## src/rtl/branch_resolve_ctrl_pkg.sv

```systemverilog
// Shared types for branch tracking/resolution.
// Entry layout, FSM states and BHT counter encodings.
package branch_resolve_ctrl_pkg;

  localparam int XLEN = 32;

  localparam logic [1:0] BHT_SNT = 2'b00;
  localparam logic [1:0] BHT_WNT = 2'b01;
  localparam logic [1:0] BHT_WT  = 2'b10;
  localparam logic [1:0] BHT_ST  = 2'b11;

  typedef struct packed {
    logic [XLEN-1:0] pc;
    logic            pred_taken;
    logic [XLEN-1:0] pred_target;
  } pred_entry_t;

  typedef enum logic {
    RUN   = 1'b0,
    FLUSH = 1'b1
  } ctrl_state_e;

  function automatic logic [XLEN-1:0] seq_pc(
    input logic [XLEN-1:0] pc
  );
    return pc + XLEN'(4);
  endfunction

endpackage

```

## src/rtl/branch_resolve_ctrl_if.sv

```systemverilog
// Fetch / JB / BHT signal bundle.
// master drives fetch and resolve, slave is the controller.
interface branch_resolve_ctrl_if #(
  parameter int DEPTH       = 4,
  parameter int TABLE_WIDTH = 3
);
  import branch_resolve_ctrl_pkg::*;

  logic                     fe_push_valid;
  logic                     fe_push_ready;
  logic [XLEN-1:0]          fe_pc;
  logic                     fe_pred_taken;
  logic [XLEN-1:0]          fe_pred_target;
  logic                     ex_resolve_valid;
  logic                     ex_taken;
  logic [XLEN-1:0]          ex_target;
  logic                     flush;
  logic [XLEN-1:0]          redirect_pc;
  logic [TABLE_WIDTH-1:0]   JB_PC_Slice;
  logic                     JB_AttemptBranch;
  logic                     JB_BranchTaken;
  logic [$clog2(DEPTH):0]   occupancy;
  logic [31:0]              mispredict_cnt;
  logic                     underflow_err;

  modport master (
    output fe_push_valid, fe_pc, fe_pred_taken,
    output fe_pred_target, ex_resolve_valid,
    output ex_taken, ex_target,
    input  fe_push_ready, flush, redirect_pc,
    input  JB_PC_Slice, JB_AttemptBranch,
    input  JB_BranchTaken, occupancy,
    input  mispredict_cnt, underflow_err
  );

  modport slave (
    input  fe_push_valid, fe_pc, fe_pred_taken,
    input  fe_pred_target, ex_resolve_valid,
    input  ex_taken, ex_target,
    output fe_push_ready, flush, redirect_pc,
    output JB_PC_Slice, JB_AttemptBranch,
    output JB_BranchTaken, occupancy,
    output mispredict_cnt, underflow_err
  );

endinterface

```

## src/rtl/branch_resolve_ctrl_pred_fifo.sv

```systemverilog
// In-order FIFO of predicted branches.
// Clear wins over push/pop; caller never pushes full or pops empty.
module branch_resolve_ctrl_pred_fifo
  import branch_resolve_ctrl_pkg::*;
#(
  parameter int DEPTH = 4
) (
  input  logic                   clk,
  input  logic                   rst,
  input  logic                   push_i,
  input  logic                   pop_i,
  input  logic                   clear_i,
  input  pred_entry_t            wdata_i,
  output pred_entry_t            head_o,
  output logic [$clog2(DEPTH):0] count_o,
  output logic                   full_o,
  output logic                   empty_o
);

  localparam int PW = $clog2(DEPTH);
  localparam logic [PW:0] FULL_CNT = (PW+1)'(DEPTH);

  logic [PW-1:0] wr_ptr_q, wr_ptr_d;
  logic [PW-1:0] rd_ptr_q, rd_ptr_d;
  logic [PW:0]   count_q, count_d;
  pred_entry_t   mem_q [DEPTH];

  // next pointers and occupancy
  always_comb begin
    wr_ptr_d = wr_ptr_q;
    rd_ptr_d = rd_ptr_q;
    count_d  = count_q;
    if (clear_i) begin
      wr_ptr_d = '0;
      rd_ptr_d = '0;
      count_d  = '0;
    end else begin
      if (push_i) wr_ptr_d = wr_ptr_q + PW'(1);
      if (pop_i)  rd_ptr_d = rd_ptr_q + PW'(1);
      unique case ({push_i, pop_i})
        2'b10:   count_d = count_q + (PW+1)'(1);
        2'b01:   count_d = count_q - (PW+1)'(1);
        default: count_d = count_q;
      endcase
    end
  end

  // pointer/occupancy registers
  always_ff @(posedge clk or posedge rst) begin
    if (rst) begin
      wr_ptr_q <= '0;
      rd_ptr_q <= '0;
      count_q  <= '0;
    end else begin
      wr_ptr_q <= wr_ptr_d;
      rd_ptr_q <= rd_ptr_d;
      count_q  <= count_d;
    end
  end

  // entry storage, no reset needed
  always_ff @(posedge clk) begin
    if (push_i && !clear_i) mem_q[wr_ptr_q] <= wdata_i;
  end

  assign head_o  = mem_q[rd_ptr_q];
  assign count_o = count_q;
  assign full_o  = (count_q == FULL_CNT);
  assign empty_o = (count_q == '0);

endmodule

```

## src/rtl/branch_resolve_ctrl.sv

```systemverilog
// Branch resolve controller: in-flight tracking,
// mispredict flush/redirect and one BHT update per branch.
module branch_resolve_ctrl
  import branch_resolve_ctrl_pkg::*;
#(
  parameter int DEPTH       = 4,
  parameter int TABLE_WIDTH = 3
) (
  input logic                  clk,
  input logic                  rst,
  branch_resolve_ctrl_if.slave bus
);

  ctrl_state_e            state_q;
  logic                   flush_q;
  logic [XLEN-1:0]        redirect_q;
  logic [31:0]            mcnt_q;
  logic                   attempt_q;
  logic [TABLE_WIDTH-1:0] slice_q;
  logic                   taken_q;
  logic                   under_q;

  pred_entry_t            head;
  pred_entry_t            wdata;
  logic                   full;
  logic                   empty;
  logic [$clog2(DEPTH):0] count;
  logic                   ready;
  logic                   push_ok;
  logic                   res_ok;
  logic                   mispredict;

  assign wdata.pc          = bus.fe_pc;
  assign wdata.pred_taken  = bus.fe_pred_taken;
  assign wdata.pred_target = bus.fe_pred_target;

  assign ready   = (state_q == RUN) && !full;
  assign push_ok = bus.fe_push_valid && ready;
  assign res_ok  = bus.ex_resolve_valid
                && (state_q == RUN) && !empty;

  assign mispredict = res_ok
    && ((bus.ex_taken != head.pred_taken)
     || (bus.ex_taken
      && (bus.ex_target != head.pred_target)));

  // everything in flight is younger than a mispredict
  branch_resolve_ctrl_pred_fifo #(
    .DEPTH(DEPTH)
  ) u_fifo (
    .clk     (clk),
    .rst     (rst),
    .push_i  (push_ok && !mispredict),
    .pop_i   (res_ok && !mispredict),
    .clear_i (mispredict),
    .wdata_i (wdata),
    .head_o  (head),
    .count_o (count),
    .full_o  (full),
    .empty_o (empty)
  );

  // RUN/FLUSH FSM with registered flush/redirect/count
  always_ff @(posedge clk or posedge rst) begin
    if (rst) begin
      state_q    <= RUN;
      flush_q    <= 1'b0;
      redirect_q <= '0;
      mcnt_q     <= '0;
    end else begin
      unique case (state_q)
        RUN: begin
          if (mispredict) begin
            state_q    <= FLUSH;
            flush_q    <= 1'b1;
            redirect_q <= bus.ex_taken ? bus.ex_target
                                       : seq_pc(head.pc);
            if (mcnt_q != '1) mcnt_q <= mcnt_q + 32'd1;
          end else begin
            flush_q    <= 1'b0;
            redirect_q <= '0;
          end
        end
        FLUSH: begin
          state_q    <= RUN;
          flush_q    <= 1'b0;
          redirect_q <= '0;
        end
        default: state_q <= RUN;
      endcase
    end
  end

  // BHT update strobe and sticky underflow
  always_ff @(posedge clk or posedge rst) begin
    if (rst) begin
      attempt_q <= 1'b0;
      slice_q   <= '0;
      taken_q   <= 1'b0;
      under_q   <= 1'b0;
    end else begin
      attempt_q <= res_ok;
      if (res_ok) begin
        slice_q <= head.pc[TABLE_WIDTH+1:2];
        taken_q <= bus.ex_taken;
      end
      if (bus.ex_resolve_valid && (state_q == RUN) && empty)
        under_q <= 1'b1;
    end
  end

  assign bus.fe_push_ready    = ready;
  assign bus.flush            = flush_q;
  assign bus.redirect_pc      = redirect_q;
  assign bus.JB_PC_Slice      = slice_q;
  assign bus.JB_AttemptBranch = attempt_q;
  assign bus.JB_BranchTaken   = taken_q;
  assign bus.occupancy        = count;
  assign bus.mispredict_cnt   = mcnt_q;
  assign bus.underflow_err    = under_q;

endmodule

```

## src/flat_wrapper.sv

```systemverilog
// flat-port wrapper written by rule: the top's interface ports become plain ports
module branch_resolve_ctrl_flat import branch_resolve_ctrl_pkg::*;
#(
  parameter int DEPTH       = 4,
  parameter int TABLE_WIDTH = 3
)
  (clk, rst, bus_fe_push_valid, bus_fe_pc, bus_fe_pred_taken, bus_fe_pred_target, bus_ex_resolve_valid, bus_ex_taken, bus_ex_target, bus_fe_push_ready, bus_flush, bus_redirect_pc, bus_JB_PC_Slice, bus_JB_AttemptBranch, bus_JB_BranchTaken, bus_occupancy, bus_mispredict_cnt, bus_underflow_err);
  branch_resolve_ctrl_if #(.DEPTH(DEPTH), .TABLE_WIDTH(TABLE_WIDTH)) bus_i ();
  input logic clk;
  input logic rst;
  input wire logic [$bits(bus_i.fe_push_valid)-1:0] bus_fe_push_valid;
  input wire logic [$bits(bus_i.fe_pc)-1:0] bus_fe_pc;
  input wire logic [$bits(bus_i.fe_pred_taken)-1:0] bus_fe_pred_taken;
  input wire logic [$bits(bus_i.fe_pred_target)-1:0] bus_fe_pred_target;
  input wire logic [$bits(bus_i.ex_resolve_valid)-1:0] bus_ex_resolve_valid;
  input wire logic [$bits(bus_i.ex_taken)-1:0] bus_ex_taken;
  input wire logic [$bits(bus_i.ex_target)-1:0] bus_ex_target;
  output wire logic [$bits(bus_i.fe_push_ready)-1:0] bus_fe_push_ready;
  output wire logic [$bits(bus_i.flush)-1:0] bus_flush;
  output wire logic [$bits(bus_i.redirect_pc)-1:0] bus_redirect_pc;
  output wire logic [$bits(bus_i.JB_PC_Slice)-1:0] bus_JB_PC_Slice;
  output wire logic [$bits(bus_i.JB_AttemptBranch)-1:0] bus_JB_AttemptBranch;
  output wire logic [$bits(bus_i.JB_BranchTaken)-1:0] bus_JB_BranchTaken;
  output wire logic [$bits(bus_i.occupancy)-1:0] bus_occupancy;
  output wire logic [$bits(bus_i.mispredict_cnt)-1:0] bus_mispredict_cnt;
  output wire logic [$bits(bus_i.underflow_err)-1:0] bus_underflow_err;
  assign bus_i.fe_push_valid = bus_fe_push_valid;
  assign bus_i.fe_pc = bus_fe_pc;
  assign bus_i.fe_pred_taken = bus_fe_pred_taken;
  assign bus_i.fe_pred_target = bus_fe_pred_target;
  assign bus_i.ex_resolve_valid = bus_ex_resolve_valid;
  assign bus_i.ex_taken = bus_ex_taken;
  assign bus_i.ex_target = bus_ex_target;
  assign bus_fe_push_ready = bus_i.fe_push_ready;
  assign bus_flush = bus_i.flush;
  assign bus_redirect_pc = bus_i.redirect_pc;
  assign bus_JB_PC_Slice = bus_i.JB_PC_Slice;
  assign bus_JB_AttemptBranch = bus_i.JB_AttemptBranch;
  assign bus_JB_BranchTaken = bus_i.JB_BranchTaken;
  assign bus_occupancy = bus_i.occupancy;
  assign bus_mispredict_cnt = bus_i.mispredict_cnt;
  assign bus_underflow_err = bus_i.underflow_err;
  branch_resolve_ctrl #(.DEPTH(DEPTH), .TABLE_WIDTH(TABLE_WIDTH)) u_core (.clk(clk), .rst(rst), .bus(bus_i));
endmodule
```

## config.mk

```make
export PLATFORM = ihp-sg13g2
export DESIGN_NAME = branch_resolve_ctrl_flat
export DESIGN_NICKNAME = d
export VERILOG_FILES = /design/src/rtl/branch_resolve_ctrl_pkg.sv /design/src/rtl/branch_resolve_ctrl_if.sv /design/src/rtl/branch_resolve_ctrl_pred_fifo.sv /design/src/rtl/branch_resolve_ctrl.sv /design/src/flat_wrapper.sv
export SDC_FILE = /design/constraint.sdc
export NUM_CORES = 1
export LEC_CHECK = 0
export BUFFER_PORTS_ARGS = -buffer_cell sg13g2_buf_2
export CAP_MARGIN = 20
export CORE_AREA = 25 25 296 299
export DETAILED_ROUTE_END_ITERATION = 8
export DIE_AREA = 0 0 321 324
export GPL_ROUTABILITY_DRIVEN = 0
export PLACE_DENSITY = 0.66
export RECOVER_POWER = 100
export SLEW_MARGIN = 5
export SYNTH_ARGS = -nofsm -noshare
export SYNTH_HDL_FRONTEND = slang
export SYNTH_SLANG_ARGS = --single-unit
```

## constraint.sdc

```tcl
create_clock -name clk -period 2.3 [get_ports clk]
set_input_delay 0.69 -clock clk [delete_from_list [all_inputs] [get_ports clk]]
set_output_delay 0.69 -clock clk [all_outputs]
set_load 0.05 [all_outputs]
```

==> results.md, run 1 <==
* Outcome: finished, final reports clean
* Largest cells by area after synthesis: dfrbpq_1, mux2_1, mux4_1
* Period minus WS final at 2.22 ns
* Clock Skews at 0.0128 ns
* Area Growth Syn to Fin at 25.8%
* Cell leakage power at 2590 nW
* RSZ-0062 raised after global routing: true
* Area leader, netlist: dfrbpq_1
* Slew HR at 0.874
* Tot Pwr at 25.3 mW
* Final WS setup at 0.0765 ns
* Grt Metal4 use at 0.0000403
* Slew @ Worst Pin at 0.317 ns
* Skew-Pair Late Insertion Delay at 0.33 ns
* # Taps at 0
* Worst Path Max Fanout at 8
* Clock root cell: buf_8
* Metal2 usage at 0.184
* Overall Global Routing Usage at 0.0754
* NumNets Final at 1925
* Worst-path clk slew at 0.03 ns
* N_diodes at 0
* Max-fanout violation count at 0
* Pre-CTS setup slack at -0.281 ns
* Antenna Nets Post-Route at 0
* Flops & latches, synth at 338
* Crit Path Class: flop to flop
* Largest net degree at the start of global routing at 9
* First-pass GRT wire length at 89500 um
* Hold crit path type: flop to flop
* Max incr delay on CP at 0.22 ns
* WL per Instance at 33.6 um
* Max-cap violations at 0
* Initial DRT Pass Iterations at 5
* Die width at 321 um
* Initial antenna violation count at 0
* Syn Inst Count at 1183
* Cell area after synthesis at 0.0291 mm2
* IO Pins at 177
* DR vias at 10700
* CTS buffer count at 52
* CORE AREA at 0.0735 mm2
* Height of the die at 324 um
* Worst endpoint required time at 2.50 ns
* DP HPWL at 49300 um
* Post-synth top area share at 0.569
* Max Freq at 0.450 GHz
* Share of cells above drive strength 1 at 0.143
* Final Hold Fails at 0
* Num rows at 72
* Netlist cell types at 35
* Utilization after layout at 0.497
* Most used DFF post-synth: dfrbpq_1
* Die area at 0.104 mm2
* CTS tree: built
* Total gr overflow at 0
* Buffers on Ports at 176
* Initial DRC count at 524
* DRC Markers at 0
* Most frequent CP cell: buf_8
* Power per cell area at 691 mW/mm2
* Worst path cell trace: buf_8, buf_8, buf_1, mux2_1, xor2_1, a21oi_1, nand4_1, nor4_1, or2_1, nand4_1, buf_4, buf_8, buf_8, mux2_1
* Synth Area per Inst at 24.6 um2
* Vias in the first global route at 11400
* Critical path's slowest cell: mux2_1
* CP arrival at 2.43 ns
* Wirelength, routed at 61300 um
* Vias per inst at 5.84
* Fin crit share at 0.967
* Sequential area share after synthesis at 0.569
* Max VDD drop at 9.61 mV
* Final setup fails at 0
* Busiest layer in global routing: Metal2
* Metal3 usage in global routing at 0.123
* Total Neg Setup Slack at 0 ns
* Starting density of the core at 0.395
* CTS max path bufs at 3
* Clk sinks at 338
* Crit. End Element: flop
* Yosys warnings at 1
* CP Launch Type: flop
* Max-slew violation count at 0
* H-tree levels at 3
-- cells in the final DEF, fill, tap and decap left out, drive strengths merged --
cell    count
nor4       15
nand2b      8
nand3b      7
nor2       73
inv        28
xor2       47
or2         3
mux2      290
a22oi       5
or4         1
o21ai      14
nand2      38
dfrbpq    338
tiehi     260
a221oi      3
mux4       54
buf       460
nor3       25
and3        4
or3         4
and2       17
and4       10
xnor2      41
nand3      19
nor2b      14
a21oi      32
nand4      15
a21o        2
-- flip-flops by register name, indices dropped and copies added, names as in the netlist, 2 cells and up --
register,cells
u_core.u_fifo.mem_q,260
u_core.u_fifo.count_o,3
u_core.bus.mispredict_cnt,32
u_core.u_fifo.wr_ptr_q,2
u_core.bus.JB_PC_Slice,3
u_core.bus.redirect_pc,32
u_core.u_fifo.rd_ptr_q,2
-- metrics by stage --
| step | cell area [um2] | std cells | hold WS (ns) |
|---|---|---|---|
| 4_1_cts | 36400 | 1820 | 0.293 |
| 2_1_floorplan | 31000 | 1442 | 0.297 |
| 6_report | 36600 | 1827 | 0.286 |
| 3_5_place_dp | 34000 | 1760 | 0.280 |
| 3_3_place_gp | 34000 | 1760 | 0.274 |
| 5_1_grt | 36600 | 1827 | 0.307 |
-- Yosys cell counts (15+ instances only) --
master,number
xor2_1,47
and2_1,17
buf_1,31
mux4_1,54
xnor2_1,41
a21oi_1,32
nand2_1,37
buf_2,21
mux2_1,290
nor3_1,24
nand3_1,19
inv_1,28
nand4_1,15
dfrbpq_1,338
nor2_1,73
-- logic make-up (layout without fill, tap and decap cells) --
logic type                after synthesis  in the layout  share of synthesized area
buffers and inverters                 103            488                     0.0376
other                                   1            260                   0.000250
muxes                                 344            344                      0.252
DFF                                   338            338                      0.569
AOI/OAI and AO/OA                      56             56                     0.0186
and+or+nand+nor                       253            253                     0.0786
xor gates and xnor gates               88             88                     0.0439
-- metal layers --
| metal | wire length [um] | vias to the layer above |
|---|---|---|
| Metal5 | 6 | - |
| Metal4 | 1060 | 2 |
| Metal3 | 27500 | 162 |
| Metal2 | 32700 | 4933 |
| Metal1 | - | 5569 |
-- path summary, 6_finish.rpt --
kind,slack (ns),startpoint,to,depth (start not counted)
setup / recovery,0.08,u_core.u_fifo.rd_ptr_q[0],u_core.u_fifo.mem_q[2][36],14
hold / removal,0.29,u_core.bus.mispredict_cnt[28],u_core.bus.mispredict_cnt[28],1
setup reg to reg,0.08,u_core.u_fifo.rd_ptr_q[0],u_core.u_fifo.mem_q[2][36],14
hold reg to reg,0.29,u_core.bus.mispredict_cnt[28],u_core.bus.mispredict_cnt[28],1
max in group asynchronous,0.94,rst,u_core.bus.redirect_pc[3],5
min in group asynchronous,0.68,rst,u_core.bus.mispredict_cnt[9],2
-- power by group --
part	switching [mW]	total, mW	internal, mW
Clock	1.75	5.11	3.36
Combinational	3.44	7.70	4.26
Sequential	0.923	12.5	11.5
-- repair_timing --
item                       in CTS  in global routing
setup buffers                   2                  7
hold buffers                    0                  0
setup endpoints to repair      63                299
pin swaps                       1                  8
resized for setup               0                 31
-- critical path: cells and delay by family (launching register included) --
kind / cells / cell delay [ns]
XOR/XNOR: 1 / 0.12
buffers and inverters: 6 / 0.64
multiplexers: 2 / 0.35
flip-flops: 1 / 0.19
AO/OA/AOI/OAI: 1 / 0.13
AND/OR/NAND/NOR: 4 / 0.66
-- area by class of cell --
class / count / area, um2
Fill cell: 3974 / 37000
Timing Repair Buffer: 402 / 4080
Tie cell: 260 / 1890
Multi-Input combinational cell: 741 / 11500
Inverter: 28 / 152
Clock buffer: 58 / 2430
Sequential cell: 338 / 16600
(Power assumes the default switching activity.)
==> run 2, diff against run 1 <==
--- a/config.mk
+++ b/config.mk
@@ -8,10 +8,11 @@
 export BUFFER_PORTS_ARGS = -buffer_cell sg13g2_buf_2
 export CAP_MARGIN = 20
 export CORE_AREA = 25 25 296 299
+export CTS_CLUSTER_DIAMETER = 60
 export DETAILED_ROUTE_END_ITERATION = 8
 export DIE_AREA = 0 0 321 324
 export GPL_ROUTABILITY_DRIVEN = 0
-export PLACE_DENSITY = 0.66
+export PLACE_DENSITY = 0.64
 export RECOVER_POWER = 100
 export SLEW_MARGIN = 5
 export SYNTH_ARGS = -nofsm -noshare
==> constraint.sdc (replaced) <==
create_clock -name clk -period 2.4 [get_ports clk]
set_input_delay 0.72 -clock clk [delete_from_list [all_inputs] [get_ports clk]]
set_output_delay 0.72 -clock clk [all_outputs]
set_load 0.05 [all_outputs]
==> run 2 against run 1 <==
Power shrank 3.5%. Via count shrank 1.3%. Flip-flop and latch count is the same. Cell count shrank 0.22%. Sequential power shrank 5%. Worst hold slack lost 0.0034 ns. Design area shrank 0.43%.
==> results.md, run 2 (synthesis results as in run 1) <==
* Pre-CTS setup slack at -0.163 ns
* DP HPWL at 49600 um
* Sequential Power Share at 0.489
* Worst endpoint required time at 2.61 ns
* # Taps at 0
* Overall Global Routing Usage at 0.0769
* First-pass GRT wire length at 90900 um
* Wirelength, routed at 61900 um
* CP arrival at 2.49 ns
* CTS tree: built
* Skew-Pair Late Insertion Delay at 0.34 ns
* Net switching power at 5.90 mW
* Largest net degree at the start of global routing at 9
* Initial DRT Pass Iterations at 4
* Clock share of power at 0.213
* Placed insts at 1748
* CTS max path bufs at 3
* Total Neg Setup Slack at 0 ns
* CP Launch Type: flop
* Initial DRC count at 411
* Slew HR at 0.863
* Finished Cell Area at 0.0364 mm2
* Height of the die at 324 um
* Crit-path leading delay family: simple AND/OR/NAND/NOR gates
* Max Freq at 0.439 GHz
* Clk sinks at 338
* Buffers on Ports at 176
* Most common cell after layout, fill and taps aside: dfrbpq_1
* Logic pwr share at 0.297
* Crit Path Class: flop to flop
* Final Hold Fails at 0
* Final WS setup at 0.122 ns
* Outcome: finished, final reports clean
* Starting density of the core at 0.395
* Max VDD drop at 8.52 mV
* Share of cells above drive strength 1 at 0.140
* WHS at 0.282 ns
* FILL cells at 4072
* Clock Skews at 0.00932 ns
* H-tree levels at 3
* RSZ-0062 raised after global routing: false
* CP bufs+invs at 5
* DR vias at 10500
* Worst Path Max Fanout at 8
* Max incr delay on CP at 0.21 ns
* Total gr overflow at 0
* Worst-path clk slew at 0.03 ns
* Slew @ Worst Pin at 0.343 ns
* Hold crit path type: flop to flop
* Clock root cell: buf_8
* IO Pins at 177
* CORE AREA at 0.0735 mm2
* DRC Markers at 0
* Max-cap violations at 0
* Vias in the first global route at 11500
* Final setup fails at 0
* Vias per inst at 5.77
* Die width at 321 um
* Cell leakage power at 2570 nW
* Max FFs per register at 260
* Placed cell area at 0.0340 mm2
* Non-Filler Instances at 1823
* WL per Instance at 34.0 um
* Die area at 0.104 mm2
* Net switching fraction of the power at 0.242
* CTS buffer count at 56
* Int Pwr at 18.5 mW
* Power per cell area at 669 mW/mm2
* Critical path's slowest cell: dfrbpq_2
* Area Growth Syn to Fin at 25.2%
* Fin crit share at 0.949
* N_diodes at 0
* Initial antenna violation count at 0
* Max-fanout violation count at 0
* Reg with most FFs: u_core.u_fifo.mem_q
* Worst path cell trace: buf_8, buf_1, mux2_1, or3_1, and4_1, nand4_1, or4_1, nor4_1, or2_2, nand4_1, buf_4, buf_8, buf_1, mux2_1
* Max-slew violation count at 0
* Crit. End Element: flop
* Antenna Nets Post-Route at 0
* Num rows at 72
* Period minus WS final at 2.28 ns
* Commonest non-fill, non-tap cells in the layout: dfrbpq_1, mux2_1, tiehi
* NumNets Final at 1911
[run 2: timing repair]
action                     CTS  global route
hold buffers                 0             0
resized for setup            1            16
pin swaps                    0             6
setup endpoints to repair    1           304
setup buffers                0             3
[run 2: final timing paths]
kind | start | endpoint | slack (ns) | cells after the start
setup / recovery | u_core.u_fifo.rd_ptr_q[0] | u_core.u_fifo.mem_q[1][3] | 0.12 | 14
hold / removal | u_core.bus.mispredict_cnt[27] | u_core.bus.mispredict_cnt[27] | 0.28 | 1
setup reg to reg | u_core.u_fifo.rd_ptr_q[0] | u_core.u_fifo.mem_q[1][3] | 0.12 | 14
hold reg to reg | u_core.bus.mispredict_cnt[27] | u_core.bus.mispredict_cnt[27] | 0.28 | 1
max in group asynchronous | rst | u_core.bus.underflow_err | 0.93 | 4
min in group asynchronous | rst | u_core.bus.redirect_pc[30] | 0.86 | 2
[run 2: power by group through the flow]
stage	combinational, mW	sequential (mW)	clock [mW]
after global placement	7.27	11.9	0
after CTS	7.39	11.9	5.25
after detailed placement	7.33	12.0	0
after global routing	7.81	12.1	5.47
after floorplan	4.89	12.1	0
final	7.24	11.9	5.20
[run 2: layout make-up]
| type | instances | area, um2 | area share |
|---|---|---|---|
| Tie cell | 260 | 1890 | 0.0518 |
| Clock buffer | 63 | 2600 | 0.0713 |
| Clock inverter | 9 | 56.2 | 0.00154 |
| Sequential cell | 338 | 16600 | 0.455 |
| Multi-Input combinational cell | 741 | 11500 | 0.315 |
| Inverter | 28 | 152 | 0.00419 |
| Timing Repair Buffer | 384 | 3690 | 0.101 |
[run 2: per-layer routing]
metal	GRT usage	part of all wire	wire [um]	vias to the layer above
Metal5	0	0	0	-
Metal4	0.000443	0.016	1000	0
Metal3	0.126	0.45	28100	94
Metal2	0.186	0.53	32800	4871
Metal1	-	-	-	5562
[run 2: stage by stage]
stage / power, mW / util
final: 24.4 / 0.495
after global routing: 25.4 / 0.495
after CTS: 24.6 / 0.499
after detailed placement: 19.3 / 0.463
after global placement: 19.2 / 0.463
after floorplan: 17.0 / -
